$ cat src/rtl/i2c_master_arbiter.sv
// Round-robin arbiter that shares one I2C master between NREQ requesters.
// It issues one START_STB per transaction and returns the result or a timeout error.
module i2c_master_arbiter #(
  parameter int unsigned NREQ    = 4,
  parameter int unsigned TIMEOUT = 1023
) (
  input  logic                 clk,
  input  logic                 rst,
  input  logic [NREQ-1:0]      req,
  input  logic [NREQ-1:0]      req_rnw,
  input  logic [7*NREQ-1:0]    req_addr,
  input  logic [16*NREQ-1:0]   req_wdata,
  output logic [NREQ-1:0]      gnt,
  output logic [NREQ-1:0]      done,
  output logic [15:0]          rd_data,
  output logic                 err,
  output logic                 busy,
  output logic                 m_start_stb,
  output logic                 m_rnw,
  output logic [6:0]           m_addr,
  output logic [15:0]          m_wdata,
  input  logic [15:0]          m_rd_data,
  input  logic                 m_done,
  input  logic                 m_nack
);

  localparam int unsigned IW = (NREQ > 1) ? $clog2(NREQ) : 1;
  localparam int unsigned TW = $clog2(TIMEOUT + 1);

  typedef enum logic [1:0] {S_IDLE, S_ISSUE, S_WAIT, S_RESP} state_t;

  state_t          r_state, w_next;
  logic [IW-1:0]   r_ptr, r_idx, w_win;
  logic [TW-1:0]   r_timer;
  logic [15:0]     r_rd_data;
  logic            r_err, r_rnw, w_found, w_tmo;
  logic [6:0]      r_addr;
  logic [15:0]     r_wdata;
  logic [NREQ-1:0] w_onehot;

  assign w_tmo = (r_timer == TW'(TIMEOUT - 1));

  // Scan upward from the pointer, wrapping, and take the first pending request.
  always_comb begin
    int unsigned c;
    c       = 0;
    w_found = 1'b0;
    w_win   = '0;
    for (int unsigned k = 0; k < NREQ; k++) begin
      c = 32'(r_ptr) + k;
      if (c >= NREQ) c = c - NREQ;
      if (!w_found && req[c]) begin
        w_found = 1'b1;
        w_win   = IW'(c);
      end
    end
  end

  always_comb begin
    w_onehot        = '0;
    w_onehot[r_idx] = 1'b1;
  end

  always_comb begin
    w_next      = r_state;
    gnt         = '0;
    done        = '0;
    rd_data     = '0;
    err         = 1'b0;
    busy        = (r_state != S_IDLE);
    m_start_stb = 1'b0;
    case (r_state)
      S_IDLE:  if (w_found) w_next = S_ISSUE;
      S_ISSUE: begin
        gnt         = w_onehot;
        m_start_stb = 1'b1;
        w_next      = S_WAIT;
      end
      S_WAIT: begin
        gnt = w_onehot;
        if (m_done || w_tmo) w_next = S_RESP;
      end
      S_RESP: begin
        gnt     = w_onehot;
        done    = w_onehot;
        rd_data = r_rd_data;
        err     = r_err;
        w_next  = S_IDLE;
      end
      default: w_next = S_IDLE;
    endcase
  end

  always_ff @(posedge clk) begin
    if (!rst) begin
      r_state   <= S_IDLE;
      r_ptr     <= '0;
      r_idx     <= '0;
      r_timer   <= '0;
      r_rd_data <= '0;
      r_err     <= 1'b0;
      r_rnw     <= 1'b0;
      r_addr    <= '0;
      r_wdata   <= '0;
    end else begin
      r_state <= w_next;
      case (r_state)
        S_IDLE: if (w_found) begin
          r_idx   <= w_win;
          r_rnw   <= req_rnw[w_win];
          r_addr  <= req_addr[w_win*7 +: 7];
          r_wdata <= req_wdata[w_win*16 +: 16];
        end
        S_ISSUE: r_timer <= '0;
        // m_done takes priority over a timeout landing on the same cycle.
        S_WAIT: begin
          if (m_done) begin
            r_rd_data <= m_rd_data;
            r_err     <= m_nack;
          end else if (w_tmo) begin
            r_rd_data <= '0;
            r_err     <= 1'b1;
          end else begin
            r_timer <= r_timer + TW'(1);
          end
        end
        S_RESP: r_ptr <= (r_idx == IW'(NREQ - 1)) ? '0 : r_idx + IW'(1);
        default: ;
      endcase
    end
  end

  assign m_rnw   = r_rnw;
  assign m_addr  = r_addr;
  assign m_wdata = r_wdata;

endmodule

$ cat config.mk
export PLATFORM = asap7
export DESIGN_NAME = i2c_master_arbiter
export DESIGN_NICKNAME = d
export VERILOG_FILES = /design/src/rtl/i2c_master_arbiter.sv
export SDC_FILE = /design/constraint.sdc
export NUM_CORES = 1
export LEC_CHECK = 0
export ABC_AREA = 1
export BUFFER_PORTS_ARGS = -buffer_cell BUFx2_ASAP7_75t_R
export CAP_MARGIN = 10
export CORE_AREA = 1 1 14.6 17.5
export CORNER = BC
export DETAILED_ROUTE_END_ITERATION = 16
export DIE_AREA = 0 0 15.6 18.5
export SYNTH_ARGS = -nofsm -noshare
export SYNTH_HDL_FRONTEND = slang
export SYNTH_SLANG_ARGS = --single-unit
$ cat constraint.sdc
# times in ps, capacitances in fF
create_clock -name clk -period 220 [get_ports clk]
set_clock_uncertainty 10 [all_clocks]
set_input_delay 22 -clock clk [delete_from_list [all_inputs] [get_ports clk]]
set_output_delay 22 -clock clk [all_outputs]
set_load 2 [all_outputs]
# Word-level counts from Yosys, hierarchy flattened

Index checks and enable logic that the tools add are counted.

Output and inout port bits: 51
Input bits: 120
Word-level logic and storage cells: 98
Register bits after elaboration: 57

Muxes and demuxes: 40
Magnitude comparators: 11
Reductions and logical operators: 17
$mul: 1
Shifts and indexed selects: 2
Equality and inequality tests: 9
Add/sub/neg operators: 9

Operator list:

| operator                                             | count |
|---|---|
| < comparator 32 x 3 -> 1 bit (second input constant) | 4 |
| 2-to-1 mux 32 bit                                    | 4 |
| variable part select 64 x 7 -> 16 bit                | 1 |
| 2-to-1 mux 16 bit                                    | 3 |
| variable part select 28 x 6 -> 7 bit                 | 1 |
| 2-to-1 mux 10 bit                                    | 2 |
| one-hot mux 10 bit (2 select lines)                  | 1 |
| 2-to-1 mux 1 bit                                     | 14 |
| 2-to-1 mux 2 bit                                     | 7 |
| subtractor 3 x 3 -> 4 bit (second input constant)    | 3 |
| adder 10 x 1 -> 10 bit (second input constant)       | 1 |
| binary-select mux 1 bit (select 2 bit)               | 5 |
| == test 10 bit (second input constant)               | 1 |
| >= comparator 3 bit (second input constant)          | 3 |
| 2-to-1 mux 4 bit                                     | 2 |
| inequality test 2 bit (second input constant)        | 4 |
| one-hot mux 2 bit (4 select lines)                   | 1 |
| adder 2 x 2 -> 3 bit (second input constant)         | 2 |
| == test 2 bit (second input constant)                | 3 |
| < comparator 2 x 3 -> 1 bit (second input constant)  | 2 |
| AND reduction 2 bit                                  | 3 |
| nonzero test 2 bit                                   | 3 |
| multiplier 2 x 3 -> 5 bit (second input constant)    | 1 |
| logical AND 1 bit                                    | 4 |
| 12 further kinds                                     | 14 |

# Depth between registers and ports, before layout

Gate-level depths: netlist of run 1.

Word-level depth: 16
Gate-level depth with buffers: 13
Gate-level depth less buffers: 12

# Least setup slack after synthesis of run 1

Ideal clock, no wire load.

Path kind: register -> register
From: register r_ptr[0]
To: register r_addr[0] (netlist: m_addr[0])
Library setup time: 15.2 ps
Setup slack: -33.4 ps
Arrival time: 228.2 ps
Clock period less this slack: 253.4 ps
Data required time: 194.8 ps
Cell stages (with the launch flop): 14
Buffers on the path: 2
Cells stage by stage: DFFHQNx1 > BUFx12f > NOR2x1 > NOR2x1 > NAND2x2 > OAI21x1 > NAND2x2 > NAND2x2 > NAND2x2 > INVx5 > BUFx12f > NAND2x2 > AOI21x1 > AOI21x1

Cells in the longest elaborated chain, start to end: 16
Elaborated cells between the ends (all ways): 40
Classes of those cells: add/sub: 7; mul: 1; order compare: 4; shift: 1; mux: 20; reduce/logical: 7

RTL lines:

| what                                                                               | RTL line | text |
|---|---|---|
| start: declaration                                                                 | 33       | `logic [IW-1:0] r_ptr, r_idx, w_win;` |
| start signal: assignment                                                           | 127      | `S_RESP: r_ptr <= (r_idx == IW'(NREQ - 1)) ? '0 : r_idx + IW'(1);` |
| parallel branches: the longest is 16 deep, another holds subtractor 3 x 3 -> 4 bit | n/a      |  |
| end signal: assignment                                                             | 111      | `r_addr <= req_addr[w_win*7 +: 7];` |
| end: declaration                                                                   | 37       | `logic [6:0] r_addr;` |

Parallel ways; which one is timed is not known. The select of a mux whose other input is x is not followed.
A chain may end at the register's enable or synchronous reset.

# Worst setup path in the final report of run 1

From: register r_ptr[0]
To: register r_wdata[0] (netlist: m_wdata[0])

Cells in the longest elaborated chain, start to end: 15
Elaborated cells between the ends (all ways): 39
Classes of those cells: add/sub: 7; order compare: 4; shift: 1; mux: 20; reduce/logical: 7

RTL lines:

| what                                                                               | RTL line | text |
|---|---|---|
| parallel branches: the longest is 15 deep, another holds subtractor 3 x 3 -> 4 bit | n/a      |  |
| end signal: assignment                                                             | 112      | `r_wdata <= req_wdata[w_win*16 +: 16];` |
| end: declaration                                                                   | 38       | `logic [15:0] r_wdata;` |

Parallel ways; which one is timed is not known. The select of a mux whose other input is x is not followed.

==> results.cfg, run 1 <==
[critical_path]
slowest_stage = DFFHQNx2
end_kind = flip-flop
cpMostUsedCell = NAND2x2
cp_max_fo = 5
critPathRequiredTime_ps = 248
r2r_end = m_wdata[0]$_SDFFE_PN0P_
worst_r2r_path_depth = 14
reg2reg_slack_ps = -30
critical_path.max_stage_delay_ps = 53
arrival_ps = 278
cp_cell_sequence = BUFx3 -> NAND2x2 -> INVx1 -> NOR2x1 -> NAND2x2 -> OAI21x1 -> NAND2x2 -> NAND2x2 -> NAND2x2 -> INVx5 -> BUFx6f -> NAND2x1 -> AOI21x1 -> AOI21x1
crit_type = reg -> reg
crit_path_start_kind = flip-flop
r2r-start = r_ptr[0]$_SDFFE_PN0P_

[min_path]
min_from = req_wdata[14]
holdPathStages = 5
hp-class = in -> reg
hold_end = m_wdata[14]$_SDFFE_PN0P_

[clock_network]
clk_pin_slew_ps = 16
cts_tree = done
clkLatencyLatePin_ps = 47
clkSinkCount = 57
htreeDepth = 3
cts_root_buf = BUFx4
cts_buffers = 9
cts_buffer_depth = 2

[sta]
worstMarginPinSlew_ps = 63.79
maxSlewHeadroom_pct = 80.06
finalCriticalPeriod_ps = 250.0
layout_setup_ws_ps = -30.01
setup_viol = 26
fmax_ghz = 4.000
period_share_pct = 113.6
timing_hold_violations_final = 0
final_max_slew_viol_count = 0
rsz0062_at_grt = true

[floorplanning]
core_sq_um = 219.6
die_y_um = 18.50
num_rows = 60
start_util_pct = 29.81
dieArea_sq_um = 288.6
io_pins = 171
die_x_um = 15.60

[logic_synthesis]
syn_avg_cell_area_sq_um = 0.1128
syn_inst = 580
synth-seq-cells = 57
yosys-top-cells-area = DFFHQNx1 (25%), AOI21x1 (14%), NOR2x1 (12%), AND2x2 (6.8%), AO21x1 (6.8%)
synth_top_cell_area_share_pct = 25.40
synth_top_area_cell = DFFHQNx1
yosysWarnings = 1
syn_nets = 700
synth.distinct_cells = 27
synth.yosys.seq_area_share_pct = 25.40
synth.cell_area_sq_um = 65.45

[global_route]
grt_pass1_wl_um = 2817
grt_max_degree = 34
grt_pass1_vias = 5994
grt.total_usage_pct = 7.543
grt_overflow_total = 0

[detailed_routing]
first_iter_violations = 74
wire_per_inst_um = 1.686
ant_nets = 0
dr.pass1.iters = 3
drcViolationCount = 0
vias = 5858
via_per_inst = 5.654
wl_um = 1747

[power]
power_frac_clock_pct = 20.6
intPower_mw = 1.053
ir_drop_v = 0.003616
p_leak_nw = 61.46
powerDensity_nw_per_um2 = 17460
pwr-share-seq_pct = 29.0
p_sw_share_pct = 37.39
finalPower_mw = 1.682
pwr-share-comb_pct = 50.4
switching_power_uw = 628.8

[layout]
final_layout_size_suffix_gt1_share_pct = 51.97
layout_common_cells = BUFx2 (287), NOR2x1 (87), AOI21x1 (80), INVx1 (73), DFFHQNx1 (55)
antenna-diode-count = 0
fin_nets = 1031
final_util_pct = 43.86
mostFrequentLayoutCell = BUFx2
area_growth_pct = 47.14

[placement]
place_congestion = 0.5387
io_buffers = 170
post-dp-hpwl_um = 1322

[status]
violations = setup timing
status = finished with violations

[job]
maxCapViolations = 0
## synthesized netlist by cell type
cell / number
NOR2x1: 92
AOI21x1: 80
INVx1: 75
DFFHQNx1: 57
AND2x2: 51
AO21x1: 51
AND3x1: 34
OAI21x1: 32
NAND2x2: 25
NAND2x1: 24
BUFx2: 20
OA21x2: 10
BUFx6f: 7
BUFx3: 4
BUFx12f: 3
NOR2x2: 2
OR4x1: 2
XOR2x2: 2
AND4x1: 1
AOI221x1: 1
AOI22x1: 1
BUFx4f: 1
INVx2: 1
INVx5: 1
NAND3x2: 1
NOR3x1: 1
XNOR2x2: 1
## power groups by stage
stage	Combinational (mW)	Sequential (mW)	Clock, mW
6_report	0.847	0.488	0.346
5_1_grt	0.890	0.491	0.366
4_1_cts	0.839	0.489	0.354
3_5_place_dp	0.778	0.502	0
3_3_place_gp	0.779	0.501	0
2_1_floorplan	0.585	0.499	0
## routing by layer
metal	vias to the layer above	global-route usage, %	wire [um]
M1	2512	-	-
M2	2957	16.67	685
M3	317	14.33	791
M4	72	3.137	183
M5	0	2.947	86
M6	0	0	0
M7	-	0	0
## worst max-delay path by stage
| stage | start | endpoint | slack [ps] |
|---|---|---|---|
| after floorplan | r_ptr[0]$_SDFFE_PN0P_ | m_wdata[14]$_SDFFE_PN0P_ | -27 |
| after global placement | r_ptr[0]$_SDFFE_PN0P_ | m_addr[2]$_SDFFE_PN0P_ | -37 |
| after detailed placement | r_ptr[0]$_SDFFE_PN0P_ | m_addr[2]$_SDFFE_PN0P_ | -39 |
| after CTS | r_ptr[0]$_SDFFE_PN0P_ | m_wdata[5]$_SDFFE_PN0P_ | -29 |
| after global routing | r_ptr[0]$_SDFFE_PN0P_ | m_wdata[0]$_SDFFE_PN0P_ | -40 |
| final | r_ptr[0]$_SDFFE_PN0P_ | m_wdata[0]$_SDFFE_PN0P_ | -30 |
## sequential cells by signal (all words and copies together), names as in the netlist
signal / count
r_state: 2
r_rd_data: 16
m_addr: 7
m_wdata: 16
r_timer: 10
r_ptr: 2
r_err: 1
m_rnw: 1
r_idx: 2
## area by class of cell
cell class                 instances  area [sq um]
sequential                        57         16.65
multi-input combinational        411         42.12
clock buffer                      15         1.764
inverter                          77         3.485
timing repair buffer             355         28.71
fill                            1105         123.3
tap                              120         3.499
clock inverter                     1       0.07290
## worst max-delay path: cells and delay by family (launching register included)
| kind | cells | cell delay (ps) |
|---|---|---|
| AO/OA/AOI/OAI | 3 | 32 |
| AND/OR/NAND/NOR | 7 | 81 |
| flip-flops | 1 | 53 |
| buffers and inverters | 4 | 60 |
## kinds of logic (layout without fill, tap and decap cells)
| logic type | count (synthesis) | in the layout | share of synthesized area (%) |
|---|---|---|---|
| XOR/XNOR | 3 | 3 | 0.7351 |
| buffers and inverters | 112 | 448 | 10.96 |
| AND/OR/NAND/NOR | 233 | 233 | 34.04 |
| flip-flops | 57 | 57 | 25.40 |
| AO/OA/AOI/OAI | 175 | 175 | 28.87 |
## timing repair
action / 4_1_cts / 5_1_grt
cloned: 1 / 1
endpoints found under the hold margin: 41 / 1
hold buffers: 114 / 1
setup buffers: 1 / 7
endpoints found under the setup margin: 45 / 39
pin swaps: 6 / 2
gates resized for setup: 13 / 10
## stage by stage
stage               instance area [sq um]  hold WS, ps  setup WS (ps)  TNS, ps  instances
finish                              96.30        2.744         -30.01   -699.1       1036
global route                        96.30       0.1493         -40.27   -936.9       1036
CTS                                 95.29      0.07629         -28.77   -668.6       1027
detailed placement                  84.35        31.30         -39.39   -924.5        895
global placement                    84.35        30.69         -37.32   -892.6        895
floorplan                           66.09        18.45         -27.09   -665.0        580
Note: power is estimated with default switching activity, not from simulation.
==> inputs of run 2 (changes only) <==
CORE_AREA = 1 1 11.8 14.1   (was 1 1 14.6 17.5)
DIE_AREA = 0 0 12.8 15.1   (was 0 0 15.6 18.5)
PLACE_DENSITY = 0.79   (was unset)
SLEW_MARGIN = 40   (was unset)
==> results.cfg, run 2 (synthesis gave the netlist of run 1 again) <==
[sta]
finalCriticalPeriod_ps = 257.0
period_share_pct = 116.8
layout_setup_ws_ps = -37.00
maxSlewHeadroom_pct = 70.22
timing_hold_violations_final = 0
fmax_ghz = 3.891
final_max_slew_viol_count = 0
rsz0062_at_grt = true
worstMarginPinSlew_ps = 95.31
setup_viol = 26
fin_tns_setup_ps = -850.3
hold_ws_ps = 3.039

[layout]
final_util_pct = 69.87
fin_nets = 1034
area_growth_pct = 48.67
antenna-diode-count = 0
layout_common_cells = BUFx2 (284), NOR2x1 (86), AOI21x1 (80), INVx1 (72), DFFHQNx1 (56)
final_layout_size_suffix_gt1_share_pct = 52.23
mostFrequentLayoutCell = BUFx2

[detailed_routing]
ant_nets = 0
top_layer_used = M5
wl_m2_um = 604
dr.pass1.iters = 4
m3_length_um = 967
wl_um = 1896
wire_per_inst_um = 1.868
drcViolationCount = 0
vias = 6355
first_iter_violations = 79
via_per_inst = 6.261
dr_wl_m4_um = 215

[status]
violations = setup timing
status = finished with violations

[placement]
post-dp-hpwl_um = 1259
io_buffers = 170
place_congestion = 0.5972

[min_path]
hp-class = in -> reg

[floorplanning]
start_util_pct = 47.00
die_y_um = 15.10
num_rows = 48
die_x_um = 12.80
dieArea_sq_um = 193.3
io_pins = 171
core_sq_um = 139.3

[critical_path]
crit_buf_inv = 3
slowest_stage = DFFHQNx2
cp_max_fo = 25
end_kind = flip-flop
cp_cell_sequence = BUFx3 -> XOR2x2 -> OAI21x1 -> NAND2x2 -> BUFx6f -> NAND3x2 -> NAND2x2 -> BUFx12f -> AND2x2 -> OAI21x1 -> AOI21x1
crit_family = simple AND/OR/NAND/NOR gates
critical_path.max_stage_delay_ps = 52
crit_path_start_kind = flip-flop
arrival_ps = 284
crit_type = reg -> reg
critPathRequiredTime_ps = 247

[clock_network]
cts_buffers = 9
cts_tree = done
cts_buffer_depth = 2
clkLatencyLatePin_ps = 46
cts_root_buf = BUFx4
htreeDepth = 3
clkSinkCount = 57
clk_pin_slew_ps = 17

[power]
ir_drop_v = 0.007265
powerDensity_nw_per_um2 = 18400
p_leak_nw = 64.25

[global_route]
grt_max_degree = 37
grt_pass1_wl_um = 2922
grt.total_usage_pct = 11.60
grt_overflow_total = 0
grt_pass1_vias = 6374

[job]
maxCapViolations = 0
-- run 2: final cells by class --
type / count / area [sq um]
Sequential cell: 57 / 16.64
Tap cell: 96 / 2.799
Timing Repair Buffer: 358 / 29.95
Clock inverter: 2 / 0.1458
Inverter: 77 / 3.485
Fill cell: 624 / 41.96
Multi-Input combinational cell: 411 / 42.24
Clock buffer: 14 / 2.056
-- run 2: worst reg2reg max path, delay by kind of cell (launching register included) --
family,cells,stage delay (ps)
and+or+nand+nor,4,74
buffers and inverters,3,52
DFF,1,52
AOI/OAI and AO/OA,3,34
xor gates and xnor gates,1,27
-- run 2: final timing paths --
path	startpoint	end	slack [ps]	depth (start not counted)
setup / recovery	r_ptr[0]$_SDFFE_PN0P_	m_wdata[15]$_SDFFE_PN0P_	-37	11
hold / removal	req_wdata[2]	m_wdata[2]$_SDFFE_PN0P_	3	5
setup reg to reg	r_ptr[0]$_SDFFE_PN0P_	m_wdata[15]$_SDFFE_PN0P_	-37	11
hold reg to reg	r_err$_SDFFE_PN0P_	r_err$_SDFFE_PN0P_	34	1
-- run 2: metal layers --
layer / vias to the layer above / track usage [%]
M1: 2518 / -
M2: 3283 / 21.96
M3: 439 / 25.16
M4: 115 / 4.691
M5: 0 / 4.241
M6: 0 / 0
M7: - / 0
-- run 2: what timing repair did --
item                                    in CTS  in global routing
cloned                                       0                  2
hold buffers                               114                  0
resized for setup                            2                 13
pin swaps                                    1                 16
setup buffers                                2                 20
hold endpoints to repair                    41                  0
endpoints found under the setup margin      43                 45
-- run 2: through the flow --
stage          worst slack, ps  instance area [sq um]  cells  total power, mW
2_1_floorplan           -27.09                  66.09    580            1.084
5_1_grt                 -43.48                  97.31   1015            1.839
4_1_cts                 -31.12                  94.06    993            1.709
3_3_place_gp            -33.66                  83.24    861            1.259
6_report                -37.00                  97.31   1015            1.791
3_5_place_dp            -37.89                  83.24    861            1.270
-- run 2: power breakdown --
| part | total, mW | internal, mW | switching, mW |
|---|---|---|---|
| combinational | 0.900 | 0.431 | 0.469 |
| sequential | 0.488 | 0.459 | 0.0289 |
| clock | 0.404 | 0.245 | 0.159 |
==> inputs of run 3 (changes only) <==
CORE_AREA = 1 1 11.9 14.3   (was 1 1 11.8 14.1)
DIE_AREA = 0 0 12.9 15.3   (was 0 0 12.8 15.1)
PLACE_DENSITY = 0.77   (was 0.79)
REMOVE_ABC_BUFFERS = 1   (was unset)
==> results.cfg, run 3 (synthesis gave the netlist of run 1 again) <==
[clock_network]
cts_buffer_depth = 2
clkSinkCount = 57
clkLatencyLatePin_ps = 46
htreeDepth = 3
clk_pin_slew_ps = 16
cts_root_buf = BUFx4
cts_tree = done
cts_buffers = 9

[power]
p_sw_share_pct = 36.90
powerDensity_nw_per_um2 = 18350
pwr-share-comb_pct = 50.0
switching_power_uw = 657.0
ir_drop_v = 0.01067
intPower_mw = 1.124
pwr-share-seq_pct = 27.4
p_leak_nw = 63.30
power_frac_clock_pct = 22.6

[layout]
final_layout_size_suffix_gt1_share_pct = 52.66
layout_common_cells = BUFx2 (284), NOR2x1 (84), AOI21x1 (80), INVx1 (72), DFFHQNx1 (57)
antenna-diode-count = 0
nFillCells = 629
fin_nets = 1036
area_growth_pct = 48.30
final_util_pct = 69.00
mostFrequentLayoutCell = BUFx2

[sta]
period_share_pct = 114.4
maxSlewHeadroom_pct = 70.68
timing_hold_violations_final = 0
fmax_ghz = 3.975
worstMarginPinSlew_ps = 93.82
layout_setup_ws_ps = -31.59
final_max_slew_viol_count = 0
setup_viol = 26
finalCriticalPeriod_ps = 251.6
rsz0062_at_grt = true

[critical_path]
crit_start = r_ptr[0]$_SDFFE_PN0P_
crit_path_start_kind = flip-flop
crit_type = reg -> reg
cp_cell_sequence = BUFx3 -> XOR2x2 -> BUFx6f -> NOR2x1 -> OAI21x1 -> NAND2x2 -> NAND2x2 -> BUFx12f -> AND3x1 -> OAI21x1 -> AOI21x1
worst_r2r_path_depth = 11
slowest_stage = DFFHQNx1
crit_buf_inv = 3
r2r-start = r_ptr[0]$_SDFFE_PN0P_
crit_path_end = m_wdata[4]$_SDFFE_PN0P_
critical_path_depth = 11
arrival_ps = 279
reg2reg_slack_ps = -32
critical_path.max_stage_delay_ps = 47
r2r_end = m_wdata[4]$_SDFFE_PN0P_
critPathRequiredTime_ps = 247
crit_family = simple AND/OR/NAND/NOR gates
cp_max_fo = 32
end_kind = flip-flop

[detailed_routing]
dr_wl_m4_um = 242
ant_nets = 0
wire_per_inst_um = 1.816
dr.pass1.iters = 3
vias = 6250
wl_m2_um = 606
wl_um = 1847
first_iter_violations = 54
drcViolationCount = 0
via_per_inst = 6.146
m3_length_um = 916

[floorplanning]
die_x_um = 12.90
die_y_um = 15.30
io_pins = 171
num_rows = 48
dieArea_sq_um = 197.4
core_sq_um = 140.7
start_util_pct = 46.53

[global_route]
grt.total_usage_pct = 11.43
grt_pass1_vias = 6387
grt_overflow_total = 0
grt_pass1_wl_um = 2917
grt_max_degree = 33

[status]
violations = setup timing
status = finished with violations

[job]
maxCapViolations = 0

[placement]
place_congestion = 0.5531
post-dp-hpwl_um = 1287
io_buffers = 170
dp_slack_ps = -32.72

[min_path]
hp-class = in -> reg
-- run 3: cell types whose count changed in the layout (fill, tap and decap cells not counted), moves of 2 or more --
cell / before / now
NOR2x1: 86 / 84
BUFx12f: 7 / 4
BUFx6f: 16 / 22
BUFx3: 48 / 46
NAND2x2: 26 / 28
NAND2x1: 23 / 21
NOR2x2: 8 / 10
-- run 3: how the worst min path moves through the flow --
stage	start	endpoint	slack [ps]	depth (start not counted)
global placement	m_nack	r_err$_SDFFE_PN0P_	32	3
detailed placement	m_nack	r_err$_SDFFE_PN0P_	32	3
floorplan	rst	r_timer[7]$_SDFFE_PN0P_	11	2
finish	m_rd_data[4]	r_rd_data[4]$_SDFFE_PN0P_	3	4
global route	m_rd_data[14]	r_rd_data[14]$_SDFFE_PN0P_	1	4
CTS	m_rd_data[9]	r_rd_data[9]$_SDFFE_PN0P_	3	4
-- run 3: metrics by stage --
stage	TNS, ps	total power, mW	std cells	hold slack [ps]	area, sq um
3_3_place_gp	-674.5	1.259	871	31.56	83.56
5_1_grt	-959.0	1.831	1017	1.005	97.06
3_5_place_dp	-782.2	1.270	871	31.71	83.56
2_1_floorplan	-5227	1.084	545	10.75	61.72
4_1_cts	-679.9	1.743	1008	2.682	95.54
6_report	-727.6	1.781	1017	3.318	97.06
-- run 3: worst reg2reg max path, stage by stage, from the launching register on --
cell and delay, ps:
DFFHQNx1 47, BUFx3 21, XOR2x2 27, BUFx6f 13, NOR2x1 8, OAI21x1 13, NAND2x2 9, NAND2x2 17
BUFx12f 20, AND3x1 40, OAI21x1 9, AOI21x1 9
-- run 3: area by class of cell --
cell class              instances  area (sq um)  area share [%]
inverters                      77         3.485           3.590
well taps                      96         2.799           2.884
clock buffers                  14         2.056           2.118
clock inverters                 2        0.1458          0.1502
flip-flops and latches         57         16.62           17.12
repair inverters                1       0.07290         0.07511
repair buffers                359         29.41           30.30
multi-input cells             411         42.47           43.76
-- run 3: power groups by stage --
stage,combinational [mW],sequential [mW],clock [mW]
6_report,0.890,0.487,0.403
5_1_grt,0.923,0.489,0.419
4_1_cts,0.852,0.487,0.404
3_5_place_dp,0.769,0.500,0
3_3_place_gp,0.759,0.500,0
2_1_floorplan,0.583,0.501,0
-- run 3: repair_timing --
item,4_1_cts,5_1_grt
hold buffers,114,0
setup buffers,4,8
endpoints found under the hold margin,41,0
pin swaps,6,8
setup endpoints to repair,42,44
gates resized for setup,19,11
cloned,3,1
-- run 3: per-layer routing --
metal / share of wire, % / global-route usage, % / up-vias
M6: 0 / 0 / 0
M7: 0 / 0 / -
M5: 4.4 / 3.988 / 2
M1: - / - / 2523
M4: 13 / 4.367 / 79
M3: 50 / 24.10 / 449
M2: 33 / 23.04 / 3197
